==> config.mk <==
export PLATFORM = ihp-sg13g2
export DESIGN_NAME = alu_result_drain
export DESIGN_NICKNAME = d
export VERILOG_FILES = /design/src/rtl/alu_result_drain.sv
export SDC_FILE = /design/constraint.sdc
export NUM_CORES = 1
export LEC_CHECK = 0
export BUFFER_PORTS_ARGS = -buffer_cell sg13g2_buf_2
export CAP_MARGIN = 30
export CORE_UTILIZATION = 45
export DETAILED_ROUTE_END_ITERATION = 10
export GPL_ROUTABILITY_DRIVEN = 0
export PLACE_DENSITY_LB_ADDON = 0.08
export REMOVE_ABC_BUFFERS = 1
export SLEW_MARGIN = 20
export SYNTH_ARGS = -nofsm -noshare
export SYNTH_HDL_FRONTEND = slang
export SYNTH_SLANG_ARGS = --single-unit
==> constraint.sdc <==
create_clock -name i_clock -period 2.4 [get_ports i_clock]
set_input_delay 0.12 -clock i_clock [delete_from_list [all_inputs] [get_ports i_clock]]
set_output_delay 0.12 -clock i_clock [all_outputs]
set_load 0.02 [all_outputs]
==> src/rtl/alu_result_drain.sv <==
// alu_result_drain: consumer end of the ALU result interface.
// Each accepted result is latched into the Z register pair and the flags are
// updated. The result is then drained onto the internal bus, lo word first,
// with a second hi beat for MUL and DIV. A one-deep pending buffer holds the
// next result while the current one is still draining.
// Ports:
//   i_clock, i_reset_n            clock, synchronous active-low reset
//   i_res_valid/o_res_ready       result handshake; i_res_op/lo/hi payload
//   o_bus_valid/i_bus_ready       bus handshake; o_bus_data word,
//   o_bus_sel_hi, o_bus_last      word select and final-beat marker
//   o_zlo_q, o_zhi_q              architectural Z registers
//   o_flag_zero, o_flag_neg       flags of the last loaded result
//   o_res_count                   fully drained results, wrapping
module alu_result_drain #(
    parameter int DATA_W  = 32,
    parameter int COUNT_W = 8
) (
    input  logic               i_clock,
    input  logic               i_reset_n,
    input  logic               i_res_valid,
    output logic               o_res_ready,
    input  logic [4:0]         i_res_op,
    input  logic [DATA_W-1:0]  i_res_lo,
    input  logic [DATA_W-1:0]  i_res_hi,
    output logic               o_bus_valid,
    input  logic               i_bus_ready,
    output logic [DATA_W-1:0]  o_bus_data,
    output logic               o_bus_sel_hi,
    output logic               o_bus_last,
    output logic [DATA_W-1:0]  o_zlo_q,
    output logic [DATA_W-1:0]  o_zhi_q,
    output logic               o_flag_zero,
    output logic               o_flag_neg,
    output logic [COUNT_W-1:0] o_res_count
);
    localparam logic [4:0] OP_MUL = 5'b01111;
    localparam logic [4:0] OP_DIV = 5'b10000;

    typedef enum logic [1:0] {IDLE, SEND_LO, SEND_HI} state_t;

    state_t              r_state, w_next;
    logic                r_two;
    logic                r_pend_full;
    logic [4:0]          r_pend_op;
    logic [DATA_W-1:0]   r_pend_lo, r_pend_hi;
    logic [DATA_W-1:0]   r_zlo, r_zhi;
    logic                r_flag_zero, r_flag_neg;
    logic [COUNT_W-1:0]  r_count;

    logic                w_accept, w_bus_hs, w_complete, w_load, w_from_pend, w_pend_wr;
    logic [4:0]          w_src_op;
    logic [DATA_W-1:0]   w_src_lo, w_src_hi;
    logic                w_src_two, w_src_mul;

    assign o_res_ready  = !r_pend_full;
    assign w_accept     = i_res_valid && o_res_ready;
    assign o_bus_valid  = r_state != IDLE;
    assign w_bus_hs     = o_bus_valid && i_bus_ready;
    assign w_complete   = w_bus_hs && (r_state == SEND_HI || !r_two);
    // Completion hands Z to the pending result first, else straight to a
    // same-cycle accept so back-to-back results drain without a bubble.
    assign w_from_pend  = w_complete && r_pend_full;
    assign w_load       = (r_state == IDLE && w_accept) || (w_complete && (r_pend_full || w_accept));
    assign w_pend_wr    = w_accept && r_state != IDLE && !w_complete;

    assign w_src_op     = w_from_pend ? r_pend_op : i_res_op;
    assign w_src_lo     = w_from_pend ? r_pend_lo : i_res_lo;
    assign w_src_hi     = w_from_pend ? r_pend_hi : i_res_hi;
    assign w_src_mul    = w_src_op == OP_MUL;
    assign w_src_two    = w_src_mul || w_src_op == OP_DIV;

    assign o_bus_data   = r_state == SEND_HI ? r_zhi : r_zlo;
    assign o_bus_sel_hi = r_state == SEND_HI;
    assign o_bus_last   = r_state == SEND_HI || !r_two;
    assign o_zlo_q      = r_zlo;
    assign o_zhi_q      = r_zhi;
    assign o_flag_zero  = r_flag_zero;
    assign o_flag_neg   = r_flag_neg;
    assign o_res_count  = r_count;

    always_comb begin
        w_next = r_state;
        case (r_state)
            IDLE:    w_next = w_accept ? SEND_LO : IDLE;
            SEND_LO: if (w_bus_hs) w_next = r_two ? SEND_HI : (w_load ? SEND_LO : IDLE);
            SEND_HI: if (w_bus_hs) w_next = w_load ? SEND_LO : IDLE;
            default: w_next = IDLE;
        endcase
    end

    always_ff @(posedge i_clock) begin
        if (!i_reset_n) begin
            r_state     <= IDLE;
            r_two       <= 1'b0;
            r_pend_full <= 1'b0;
            r_pend_op   <= '0;
            r_pend_lo   <= '0;
            r_pend_hi   <= '0;
            r_zlo       <= '0;
            r_zhi       <= '0;
            r_flag_zero <= 1'b0;
            r_flag_neg  <= 1'b0;
            r_count     <= '0;
        end else begin
            r_state <= w_next;
            if (w_complete) r_count <= r_count + 1'b1;
            if (w_from_pend) r_pend_full <= 1'b0;
            else if (w_pend_wr) r_pend_full <= 1'b1;
            if (w_pend_wr) begin
                r_pend_op <= i_res_op;
                r_pend_lo <= i_res_lo;
                r_pend_hi <= i_res_hi;
            end
            if (w_load) begin
                r_two       <= w_src_two;
                r_zlo       <= w_src_lo;
                r_zhi       <= w_src_two ? w_src_hi : '0;
                // DIV zero flag looks at the quotient only; MUL at the full product.
                r_flag_zero <= w_src_mul ? ({w_src_hi, w_src_lo} == '0) : (w_src_lo == '0);
                r_flag_neg  <= w_src_mul ? w_src_hi[DATA_W-1] : w_src_lo[DATA_W-1];
            end
        end
    end
endmodule

* After elaboration in Yosys (flattened, before gate mapping)
Cells that the tools add are included.
** Word-level totals
- Register bits :: 147
- Output and inout port bits :: 110
- Input bits :: 73
** Cells by class
- Mux-type cells :: 13
- $add $sub $neg :: 1
- Reduce and logical (&&, ||, !) cells :: 21
- Eq/ne operators :: 6
- Bitwise gates (word level) :: 1
** Operators with widths (number)
- $mux W32 :: 4
- $logic_not A64 Y1 :: 1
- $logic_not A32 Y1 :: 1
- $add A8 B1 Y8 const B :: 1
- $logic_and A1 B1 Y1 :: 8
- $mux W2 :: 3
- $pmux W2 S3 :: 1
- $eq A5 B4 Y1 const B :: 1
- $eq A5 B5 Y1 const B :: 1
- $mux W5 :: 1
- $logic_or A1 B1 Y1 :: 4
- $mux W1 :: 4
- $logic_not A1 Y1 :: 3
- $eq A2 B1 Y1 const B :: 1
- $eq A2 B2 Y1 const B :: 1
- $logic_not A2 Y1 :: 1
- $ne A2 B1 Y1 const B :: 1
- $ne A2 B2 Y1 const B :: 1
- $reduce_and A2 Y1 :: 1
- $reduce_bool A2 Y1 :: 1
- $reduce_or A2 Y1 :: 1
- $not A1 Y1 :: 1

* Depth between registers and ports, before layout
Gate-level depths: netlist of run 1.
- Depth in word-level cells :: 9
- Gate-level depth with buffers :: 10

* Worst setup path after synthesis of run 1
No wires, ideal clock.
- Path type :: flip-flop to flip-flop
- Start :: register r_state[0]
- End :: register r_pend_op[4]
- Path buffers :: 4
- Setup slack :: 1.114 ns
- Stages on the path, launching flop included :: 11
- Arrival time :: 1.169 ns
- Path through :: dfrbpq_1 -> buf_8 -> nand2b_1 -> buf_4 -> nand2_1 -> nand2_1 -> nand3_1 -> buf_2 -> buf_2 -> mux2_1 -> and2_1
** Between the ends
- Cells in the longest elaborated chain, start to end :: 5
** RTL lines
- start, declared :: line 41 : state_t r_state, w_next;
- start signal, assigned :: line 105 : r_state <= w_next;
- $eq A2 B2 Y1
- $logic_or A1 B1 Y1
- via o_bus_last :: line 29 : output logic o_bus_last,
- $logic_and A1 B1 Y1 :: line 59 : assign w_complete = w_bus_hs && (r_state == SEND_HI || !r_two);
- $logic_not A1 Y1 :: line 64 : assign w_pend_wr = w_accept && r_state != IDLE && !w_complete;
- $logic_and A1 B1 Y1 :: line 64
- end signal, assigned :: line 110 : r_pend_op <= i_res_op;
- end, declared :: line 44 : logic [4:0] r_pend_op;
The timed path passes the listed nets, and every way through them passes these cells.
A chain may end at the register's enable or synchronous reset.

* Worst setup path after layout of run 1
- Start :: register r_state[0]
- End :: register r_pend_hi[15]
** Between the ends
- Cells in the longest elaborated chain, start to end :: 5
** RTL lines
- $eq A2 B2 Y1 / $reduce_bool A2 Y1 (equally long branches) :: line 59, 57, 64
- $logic_or A1 B1 Y1 / $logic_and A1 B1 Y1 (equally long branches) :: line 59, 58
- $logic_and A1 B1 Y1 :: line 59
- $logic_not A1 Y1 :: line 64
- $logic_and A1 B1 Y1 (*) :: line 64
- end signal, assigned :: line 112 : r_pend_hi <= i_res_hi;
- end, declared :: line 45 : logic [DATA_W-1:0] r_pend_lo, r_pend_hi;
Mark *: on every way between the ends. The rest lies on a longest branch, timed or not.

==> metrics.md, run 1 <==
| Metric | Value |
|---|---|
| Avg WL per Cell | 26.9 um |
| Top-count cell post-synth | mux2_1 |
| R2r startpoint | r_state[0] |
| Initial antenna violation count | 0 |
| Initial core utilization | 46.0% |
| Hold buffers post-CTS | 2 |
| Worst setup endpoint | r_pend_hi[15] |
| Worst Reg-to-Reg Cells | 8 |
| Core Util, Final | 59.7% |
| FMAX | 535 MHz |
| Final Routed Wirelength | 30300 um |
| Gr ovfl total | 0 |
| Pre-antenna DRT Iters | 4 |
| First-pass GRT wire length | 45700 um |
| Routed vias/inst | 5.33 |
| Max FO, Critical Path | 8 |
| Final period utilization | 77.9% |
| Reg-to-reg endpoint | r_pend_hi[15] |
| PD cells | 375 nW/um^2 |
| Final setup fails | 0 |
| R2R Setup Slk | 0.53 ns |
| Origin of the worst min-delay path | i_res_lo[9] |
| Count of cells resized by post-cts repair | 0 |
| Failing checks | fanout limit |
| Vias | 5981 |
| Sequential share of the synthesized area | 50.8% |
| CTS Buffer Depth | 3 |
| Latest clock arrival within the worst-skew pair | 0.37 ns |
| Post-CTS Setup Bufs | 0 |
| Worst path arrival time | 2.12 ns |
| Number of diodes | 0 |
| Metal2 wire length | 16600 um |
| Hold slack | 0.0278 ns |
| Max-fanout violation count | 1 |
| Startpoint Class | flip-flop |
| Area contributors post-synth | dfrbpq_1 51%, mux2_1 22%, and2_1 6.8% |
| N_taps | 0 |
| Layout area overhead | 29.7% |
| Slew HR | 83.0% |
| Clock slew at reported path FFs | 0.03 ns |
| H-tree depth | 5 |
| Fill count | 1655 |
| FP Rows | 46 |
| Leading area contributor after synthesis | dfrbpq_1 |
| Die area | 45200 sq um |
| Multi-input logic area | 6370 sq um |
| Library cells used by synthesis | 28 |
| Routed Antenna Nets | 0 |
| Share of cells above drive strength 1 | 20.8% |
| Critical Path End Type | flip-flop |
| Final Skew | 0.00612 ns |
| All-Layer GR Usage | 8.92% |
| Peak VDD IR | 8610 uV |
| Metal4 wire len | 212 um |
| Max-cap violations | 0 |
| Mapped cell area | 14200 sq um |
| Inserted Clock Buffers | 49 |
| CTS tree | done |
| Mapped Cells | 722 |
| Core Region | 30800 sq um |
| Metal3 routed WL | 13500 um |
| Storage element area | 7200 sq um |
| Die Y-Extent | 212 um |
| Num ports | 183 |
| Synth Warn # | 1 |
| RSZ-0062 raised after global routing | false |
| Tightest Pin Transition | 0.427 ns |
| CTS Sinks | 147 |
| Synth Flop Type | dfrbpq_1 |
| Final net count | 1185 |
| Critical path launch point | r_state[0] |
| Leakage | 892 nW |
| Post-synth top area share | 50.8% |
| Number of global-route vias before repair | 6458 |
| Largest net degree at the start of global routing | 17 |
| Fin crit period | 1.87 ns |
| Slew Limit Fails | 0 |
| Status | complete, but fails checks |
| Root Buffer Master | buf_8 |
| Post-route cell area | 18400 sq um |
| Critical path start-end classification | flip-flop to flip-flop |
| Cell area after placement | 16800 sq um |
| Final Hold Vio Count | 0 |
| Worst EP required | 2.65 ns |
| Dpl hpwl | 24000 um |
| Die Width | 212 um |
| Mean Syn Cell Area | 19.6 sq um |
| Number of port buffers | 182 |
| Drt drc | 0 |
| 1st-iter DRT viols | 238 |
| Post-synth top cells | 168 x mux2_1, 147 x dfrbpq_1, 107 x and2_1, 46 x nor2_1 |
| Yosys reg bits | 147 |
| Class of the worst hold path | input port to flip-flop |
-- final cells by class --
class	count	area share, %
Clock buffer	49	8.18
Tie cell	147	5.80
Inverter	7	0.207
Sequential cell	147	39.2
Multi-Input combinational cell	514	34.7
Timing Repair Buffer	246	11.6
Clock inverter	13	0.385
-- worst max-delay path: stages, from the launching register on --
cell	delay, ns
dfrbpq_1	0.25
nand2b_1	0.24
nand2_1	0.12
nand2_1	0.06
nand3_1	0.35
buf_2	0.24
buf_1	0.21
mux2_1	0.18
and2_1	0.09
-- cells in the final DEF, fill, tap and decap left out --
| master | synthesis | final |
|---|---|---|
| dfrbpq_1 | 147 | 147 |
| buf_1 | 25 | 61 |
| a21o_1 | 33 | 33 |
| nand2b_1 | 34 | 34 |
| nand2_1 | 14 | 14 |
| tiehi | 1 | 147 |
| nor2_1 | 46 | 46 |
| a21oi_1 | 8 | 8 |
| buf_16 | 0 | 16 |
| nor4_1 | 35 | 35 |
| nor2b_1 | 1 | 1 |
| and3_1 | 1 | 1 |
| xnor2_1 | 3 | 3 |
| buf_2 | 14 | 183 |
| nand3_1 | 2 | 2 |
| and2_1 | 107 | 107 |
| nand2_2 | 1 | 1 |
| o21ai_1 | 35 | 35 |
| nand4_1 | 12 | 12 |
| buf_8 | 5 | 33 |
| xor2_1 | 5 | 5 |
| inv_1 | 7 | 20 |
| or3_1 | 2 | 2 |
| a21oi_2 | 1 | 1 |
| a221oi_1 | 3 | 3 |
| mux2_1 | 168 | 168 |
| or2_1 | 1 | 1 |
| dlygate4sd3_1 | 0 | 2 |
| and4_1 | 2 | 2 |
-- kinds of logic after synthesis --
logic type / Yosys count / synth area share [%]
AOI/OAI and AO/OA: 80 / 6.12
xor gates and xnor gates: 8 / 0.819
buffers and inverters: 60 / 4.20
DFF: 147 / 50.8
muxes: 168 / 21.5
other: 1 / 0.0512
and+or+nand+nor: 258 / 16.5
-- routing by layer --
| metal | GRT usage (%) | vias up | share of wire (%) |
|---|---|---|---|
| Metal2 | 22.3 | 2649 | 55 |
| Metal4 | 0.0489 | 0 | 0.70 |
| Metal3 | 14.2 | 45 | 44 |
| Metal1 | - | 3287 | - |
| Metal5 | 0 | - | 0 |
-- how the worst min path moves through the flow --
stage | end | slack [ns] | cells after the start
detailed placement | o_flag_neg | 0.29 | 2
global route | r_pend_lo[9] | 0.004 | 3
CTS | r_pend_op[1] | 0.007 | 3
floorplan | r_pend_full | 0.20 | 2
finish | r_pend_lo[9] | 0.03 | 3
global placement | o_flag_neg | 0.29 | 2
-- sequential cells by signal, summed over array words and instances (netlist names) --
name,flops
r_two,1
r_state,2
o_res_count,8
o_zlo_q,32
r_pend_hi,32
r_pend_op,5
o_flag_zero,1
o_zhi_q,32
o_flag_neg,1
r_pend_lo,32
r_pend_full,1
-- per-stage QoR --
step | instances | power, mW | TNS, ns | setup WS (ns)
finish | 1123 | 6.90 | 0 | 0.531
global route | 1123 | 7.10 | 0 | 0.296
CTS | 1123 | 6.92 | 0 | 0.450
detailed placement | 1059 | 4.05 | 0 | 0.480
global placement | 1059 | 4.05 | 0 | 0.501
floorplan | 815 | 3.83 | -126.58 | -1.58
-- where the power goes --
group          total (mW)  internal (mW)  switching (mW)
clock network        2.87           1.99           0.878
logic               0.551          0.250           0.301
registers            3.47           3.43          0.0433
Note: power is estimated with default switching activity, not from simulation.
==> run 2: changes to the inputs <==
--- a/config.mk
+++ b/config.mk
@@ -5,6 +5,7 @@
 export SDC_FILE = /design/constraint.sdc
 export NUM_CORES = 1
 export LEC_CHECK = 0
+export ABC_AREA = 1
 export BUFFER_PORTS_ARGS = -buffer_cell sg13g2_buf_2
 export CAP_MARGIN = 30
 export CORE_UTILIZATION = 45
==> constraint.sdc (replaced) <==
create_clock -name i_clock -period 1.53 [get_ports i_clock]
set_input_delay 0.0765 -clock i_clock [delete_from_list [all_inputs] [get_ports i_clock]]
set_output_delay 0.0765 -clock i_clock [all_outputs]
set_load 0.02 [all_outputs]
==> metrics.md, run 2 <==
| Metric | Value |
|---|---|
| Class of the worst hold path | input port to flip-flop |
| Post-synth top cells | 183 x nand2_1, 165 x a21oi_1, 147 x dfrbpq_1, 140 x inv_1, 125 x o21ai_1 |
| Final period utilization | 107% (+30 points) |
| Post-place setup slack | -0.224 ns (-0.704 ns) |
| First-pass GRT wire length | 55000 um (+20%) |
| Mapped Cells | 1014 (+40%) |
| Final Hold Vio Count | 0 (unchanged) |
| Final Routed Wirelength | 35300 um (+17%) |
| Slew HR | 91.5% (+8.5 points) |
| Status | complete, but fails checks |
| Final net count | 1666 (+41%) |
| Metal4 wire len | 584 um (+180%) |
| Pre-antenna DRT Iters | 4 (unchanged) |
| Top sig layer | Metal5 |
| Fin crit period | 1.64 ns (-0.226 ns) |
| Clock slew at reported path FFs | 0.03 ns (about the same) |
| Area contributors post-synth | dfrbpq_1 50%, a21oi_1 10%, nand2_1 9.3% |
| Mean Syn Cell Area | 14.1 sq um (-28%) |
| Initial core utilization | 46.2% (+0.18 points) |
| Library cells used by synthesis | 25 (-11%) |
| XOR/XNOR share of the synthesized area | 0% (-0.82 points) |
| Storage element area | 7200 sq um (about the same) |
| Critical Path End Type | flip-flop |
| Setup ws final | -0.114 ns (-0.644 ns) |
| Hold slack | 0.0238 ns (-0.00399 ns) |
| CTS tree | done |
| FMAX | 608 MHz (+14%) |
| N_taps | 0 (unchanged) |
| Synth Flop Type | dfrbpq_1 |
| Post-route cell area | 21300 sq um (+16%) |
| Top-count cell post-synth | nand2_1 |
| Worst path arrival time | 1.89 ns (-0.23 ns) |
| CP most frequent cell | nand2_2 |
| Peak VDD IR | 14400 uV (+68%) |
| Largest net degree at the start of global routing | 17 (unchanged) |
| 1st-iter DRT viols | 362 (+52%) |
| Number of port buffers | 182 (unchanged) |
| Avg WL per Cell | 22.0 um (-18%) |
| Slew Limit Fails | 0 (unchanged) |
| Inserted Clock Buffers | 49 (unchanged) |
| Core Region | 30900 sq um (+0.27%) |
| Synth Warn # | 1 (unchanged) |
| Die Width | 213 um (+0.28%) |
| Tightest Pin Transition | 0.213 ns (-0.214 ns) |
| FP Rows | 46 (unchanged) |
| Startpoint Class | flip-flop |
| Yosys reg bits | 147 (unchanged) |
| Number of global-route vias before repair | 8458 (+31%) |
| Drt drc | 0 (unchanged) |
| PD cells | 523 nW/um^2 (+40%) |
| Post-synth top area share | 50.5% (-0.34 points) |
| Sequential share of the synthesized area | 50.5% (-0.34 points) |
| Mux share of post-synthesis cell area | 1.27% (-20 points) |
| Dpl hpwl | 27600 um (+15%) |
| Critical path start-end classification | flip-flop to flip-flop |
| Die Y-Extent | 213 um (+0.28%) |
| Metal3 routed WL | 16000 um (+19%) |
| Multi-input logic area | 5700 sq um (-11%) |
| Layout area overhead | 49.0% |
| Slowest cell delay on critical path | 0.19 ns (-0.16 ns) |
| Final Skew | 0.00798 ns (+0.00186 ns) |
| Leakage | 747 nW (-16%) |
| All-Layer GR Usage | 10.4% (+1.5 points) |
| Num ports | 183 (unchanged) |
| Post-synthesis compound-gate area fraction | 18.7% (+13 points) |
| Root Buffer Master | buf_8 |
| Vias | 8154 (+36%) |
| Most common cell after layout, fill and taps aside | buf_2 |
| Number of diodes | 0 (unchanged) |
| Leading area contributor after synthesis | dfrbpq_1 |
| Critical path cell sequence | inv_4, nand2_2, nand2_2, nand4_1, buf_2, buf_16, buf_2, o21ai_1, and3_1, nand2_2, nand2_2, buf_8, buf_16, buf_16, nand3_1, a21oi_1 |
| Metal2 wire length | 18800 um (+13%) |
| CTS Sinks | 147 (unchanged) |
| Routed Antenna Nets | 0 (unchanged) |
| Worst EP required | 1.78 ns (-0.87 ns) |
| Share of cells above drive strength 1 | 20.8% (-0.076 points) |
| Gr ovfl total | 0 (unchanged) |
| Failing checks | fanout limit, setup timing |
| Mapped cell area | 14300 sq um (+0.67%) |
| Simple-gate portion of the synthesized area | 19.4% (+2.8 points) |
| Routed vias/inst | 5.08 (-4.6%) |
| Fill count | 1600 (-3.3%) |
| Initial antenna violation count | 0 (unchanged) |
| Max-cap violations | 0 (unchanged) |
| CTS Buffer Depth | 3 (unchanged) |
| Most frequent cells in the layout | 215 x buf_2, 175 x nand2_1, 162 x a21oi_1 |
| H-tree depth | 5 (unchanged) |
| Die area | 45400 sq um (+0.55%) |
| Main combinational cell family by area after synthesis | simple AND/OR/NAND/NOR gates |
| Max-fanout violation count | 1 (unchanged) |
| Slowest-stage cell, CP | dfrbpq_2 |
| Latest clock arrival within the worst-skew pair | 0.37 ns (about the same) |
| Cell area after placement | 18000 sq um (+7.5%) |
| Max FO, Critical Path | 8 (unchanged) |
| Final setup fails | 30 (+30) |
| RSZ-0062 raised after global routing | true |
run 2: changes by cell type in the layout (fill, tap and decap cells not counted), moves of 32 or more:
cell | previous run | this run
buf_2 | 183 | 215
o21ai_1 | 35 | 125
mux2_1 | 168 | 10
nor4_1 | 35 | 0
a21o_1 | 33 | 0
buf_1 | 61 | 131
a21oi_1 | 8 | 162
nand2_1 | 14 | 175
nand3_1 | 2 | 35
inv_1 | 20 | 152
and2_1 | 107 | 0
dlygate4sd3_1 | 2 | 70
run 2: what timing repair did:
| action | in CTS | in global routing |
|---|---|---|
| pin swaps | 10 | 21 |
| hold buffers | 70 | 0 |
| setup buffers | 8 | 12 |
| endpoints found under the setup margin | 126 | 80 |
| hold endpoints to repair | 70 | 0 |
| gates resized for setup | 40 | 32 |
run 2: kinds of logic (layout without fill, tap and decap cells):
kind of cell | Yosys count | after routing
compound gates | 293 | 293
buf+inv | 214 | 658
flops | 147 | 147
mux | 10 | 10
other cells | 1 | 147
simple gates | 349 | 349
run 2: critical path, delay by kind of cell, from the launching register on:
family | cells | cell delay (ns)
buffers and inverters | 7 | 0.56
and+or+nand+nor | 7 | 0.55
AOI/OAI and AO/OA | 2 | 0.21
DFF | 1 | 0.19
run 2: stage by stage:
stage / total power [mW] / TNS (ns) / utilization [%] / cells
2_1_floorplan: 6.00 / -307.28 / - / 1088
3_3_place_gp: 6.50 / -2.03 / 58.4 / 1455
3_5_place_dp: 6.51 / -6.49 / 58.4 / 1457
4_1_cts: 11.1 / -0.572 / 67.9 / 1596
5_1_grt: 11.5 / -5.34 / 68.8 / 1604
6_report: 11.1 / -1.79 / 68.8 / 1604
run 2: report_power, final:
group	switching (mW)	total, mW	internal, mW
Sequential	0.0553	5.48	5.43
Combinational	0.639	1.14	0.503
Clock	1.37	4.50	3.12
run 2: routing by layer:
metal   GRT usage, %  vias up
Metal1             -     4411
Metal2          25.4     3639
Metal3          17.0      100
Metal4        0.0974        4
Metal5             0        -
run 2: final cells by class:
class                      instances  area share, %
sequential                       147           33.9
multi-input combinational        652           26.8
clock inverter                    13          0.333
clock buffer                      49           7.07
tie                              147           5.02
timing repair buffer             454           23.2
inverter                         142           3.70
run 2: worst paths after layout:
kind	start	to	slack [ns]	cells after the start
setup / recovery	r_state[0]	o_zhi_q[29]	-0.11	16
hold / removal	i_reset_n	r_pend_op[3]	0.02	4
setup reg to reg	r_state[0]	o_zhi_q[29]	-0.11	16
hold reg to reg	r_pend_lo[25]	r_pend_lo[25]	0.28	2
==> run 3: changes to the inputs <==
--- a/config.mk
+++ b/config.mk
@@ -8,6 +8,7 @@
 export ABC_AREA = 1
 export BUFFER_PORTS_ARGS = -buffer_cell sg13g2_buf_2
 export CAP_MARGIN = 30
+export CORE_ASPECT_RATIO = 0.7
 export CORE_UTILIZATION = 45
 export DETAILED_ROUTE_END_ITERATION = 10
 export GPL_ROUTABILITY_DRIVEN = 0
==> metrics.md, run 3 (synthesized netlist as in run 2, its figures left out) <==
| Metric | Value |
|---|---|
| Critical Path End Type | flip-flop |
| Number of global-route vias before repair | 8356 (-1.2%) |
| Clock Power Share | 39.9% (-0.5 points) |
| Die Width | 248 um (+16%) |
| Die area | 45600 sq um (+0.44%) |
| Root Buffer Master | buf_8 |
| Leakage | 734 nW (-1.8%) |
| Slew HR | 91.6% (about the same) |
| Drt drc | 0 (unchanged) |
| Failing checks | fanout limit, setup timing |
| Latest clock arrival within the worst-skew pair | 0.37 ns (about the same) |
| Final setup fails | 44 (+47%) |
| Gr ovfl total | 0 (unchanged) |
| Pre-antenna DRT Iters | 4 (unchanged) |
| CTS Buffer Depth | 3 (unchanged) |
| Num ports | 183 (unchanged) |
| P_sw | 2.12 mW (+2.6%) |
| Fin crit period | 1.71 ns (+0.0632 ns) |
| First-pass GRT wire length | 54500 um (-0.95%) |
| Sw Share | 18.8% (+0.17 points) |
| N_taps | 0 (unchanged) |
| FP Rows | 39 (-15%) |
| CTS Sinks | 147 (unchanged) |
| Class of the worst hold path | input port to flip-flop |
| Part of the power in registers | 48.5% (-0.8 points) |
| Routed vias/inst | 5.08 (about the same) |
| Final net count | 1697 (+1.9%) |
| Worst EP required | 1.77 ns (about the same) |
| Final Skew | 0.00511 ns (-0.00287 ns) |
| Initial core utilization | 45.6% (-0.58 points) |
| Most common cell after layout, fill and taps aside | buf_2 |
| Number of port buffers | 182 (unchanged) |
| Critical path start-end classification | flip-flop to flip-flop |
| Dpl hpwl | 27400 um (-0.90%) |
| Slowest-stage cell, CP | dfrbpq_2 |
| Max-fanout violation count | 1 (unchanged) |
| Initial antenna violation count | 0 (unchanged) |
| Setup TNS | -4.48 ns (-2.68 ns) |
| Clock slew at reported path FFs | 0.02 ns (about the same) |
| Startpoint Class | flip-flop |
| CP most frequent cell | nand2_2 |
| Number of diodes | 0 (unchanged) |
| Internal power | 9.18 mW (+1.4%) |
| Setup ws final | -0.177 ns (-0.0632 ns) |
| H-tree depth | 5 (unchanged) |
| Hold slack | 0.0546 ns (+0.0309 ns) |
| Final period utilization | 112% (+4.1 points) |
| Final Hold Vio Count | 0 (unchanged) |
| Most frequent cells in the layout | 207 x buf_2, 167 x nand2_1, 156 x a21oi_1 |
| Worst path arrival time | 1.94 ns (+0.05 ns) |
| Critical path cell sequence | inv_4, nand2_2, nand2_2, nand4_1, buf_8, buf_16, buf_16, o21ai_1, and3_1, nand2_2, nand2_2, buf_8, buf_16, nand3_1, a21oi_1 |
| Logic pwr share | 11.6% (+1.3 points) |
| Status | complete, but fails checks |
| Max FO, Critical Path | 7 (-1) |
| FMAX | 586 MHz (-3.7%) |
| PD cells | 505 nW/um^2 (-3.5%) |
| Final Routed Wirelength | 36400 um (+3.0%) |
| Peak VDD IR | 9720 uV (-33%) |
| CTS tree | done |
| Layout area overhead | 56.9% |
| Vias | 8306 (+1.9%) |
| Slew Limit Fails | 0 (unchanged) |
| Max-cap violations | 0 (unchanged) |
| R2R Setup Slk | -0.18 ns (-0.06 ns) |
| Largest net degree at the start of global routing | 17 (unchanged) |
| 1st-iter DRT viols | 379 (+4.7%) |
| Routed Antenna Nets | 0 (unchanged) |
| Inserted Clock Buffers | 49 (unchanged) |
| RSZ-0062 raised after global routing | true |
| Avg WL per Cell | 22.3 um (+1.1%) |
| Die Y-Extent | 184 um (-14%) |
| All-Layer GR Usage | 10.3% (-0.14 points) |
| Slowest cell delay on critical path | 0.18 ns (about the same) |
| Core Region | 31300 sq um (+1.3%) |
| Share of cells above drive strength 1 | 23.8% (+3.0 points) |
| Tightest Pin Transition | 0.211 ns (-0.00175 ns) |
==> run 3: cell count changes in the layout (fill, tap and decap cells not counted), sizes merged <==
cell,delta
buf,+31
==> run 3: area by class of cell <==
cell class	instances	area, sq um
clock buffer	49	1500
clock inverter	13	70.8
fill	1525	8890
inverter	142	793
multi-input combinational	652	5840
sequential	147	7200
tie	147	1070
timing repair buffer	485	5910
==> run 3: metrics by stage <==
stage	utilization, %	setup WS [ns]	cell area, sq um	power, mW	cells
CTS	68.0	-0.205	21300	11.2	1614
global placement	58.1	-0.200	18200	6.49	1473
global route	71.6	-0.310	22400	11.7	1635
floorplan	-	-3.19	14700	6.00	1088
detailed placement	58.1	-0.419	18200	6.51	1475
finish	71.6	-0.177	22400	11.3	1635
==> run 3: critical path, delay by kind of cell, from the launching register on <==
kind | cells | cell delay [ns]
AO/OA/AOI/OAI | 2 | 0.25
buffers and inverters | 6 | 0.49
flip-flops | 1 | 0.18
AND/OR/NAND/NOR | 7 | 0.65
==> run 3: layer usage <==
| metal | vias up | track usage (%) | wire [um] |
|---|---|---|---|
| Metal1 | 4476 | - | - |
| Metal2 | 3691 | 24.5 | 19200 |
| Metal3 | 139 | 17.3 | 16400 |
| Metal4 | 0 | 0 | 828 |
| Metal5 | - | 0 | 0 |
==> run 3: what timing repair did <==
action,in CTS,in global routing
endpoints found under the setup margin,117,110
setup buffers,8,26
endpoints found under the hold margin,70,0
hold buffers,70,0
pin swaps,11,35
gates resized for setup,50,131
==> run 3: path summary, 6_finish.rpt <==
kind	startpoint	to	cells after the start
worst max-delay path	r_state[0]	o_zhi_q[29]	15
worst min-delay path	i_bus_ready	r_state[1]	4
worst max register to register	r_state[0]	o_zhi_q[29]	15
worst min register to register	r_pend_lo[13]	r_pend_lo[13]	2
==> run 3: power groups by stage <==
stage	sequential [mW]	combinational, mW	clock, mW
6_report	5.48	1.31	4.51
5_1_grt	5.49	1.42	4.76
4_1_cts	5.48	1.13	4.55
3_5_place_dp	5.52	0.981	0
3_3_place_gp	5.52	0.974	0
2_1_floorplan	5.57	0.433	0
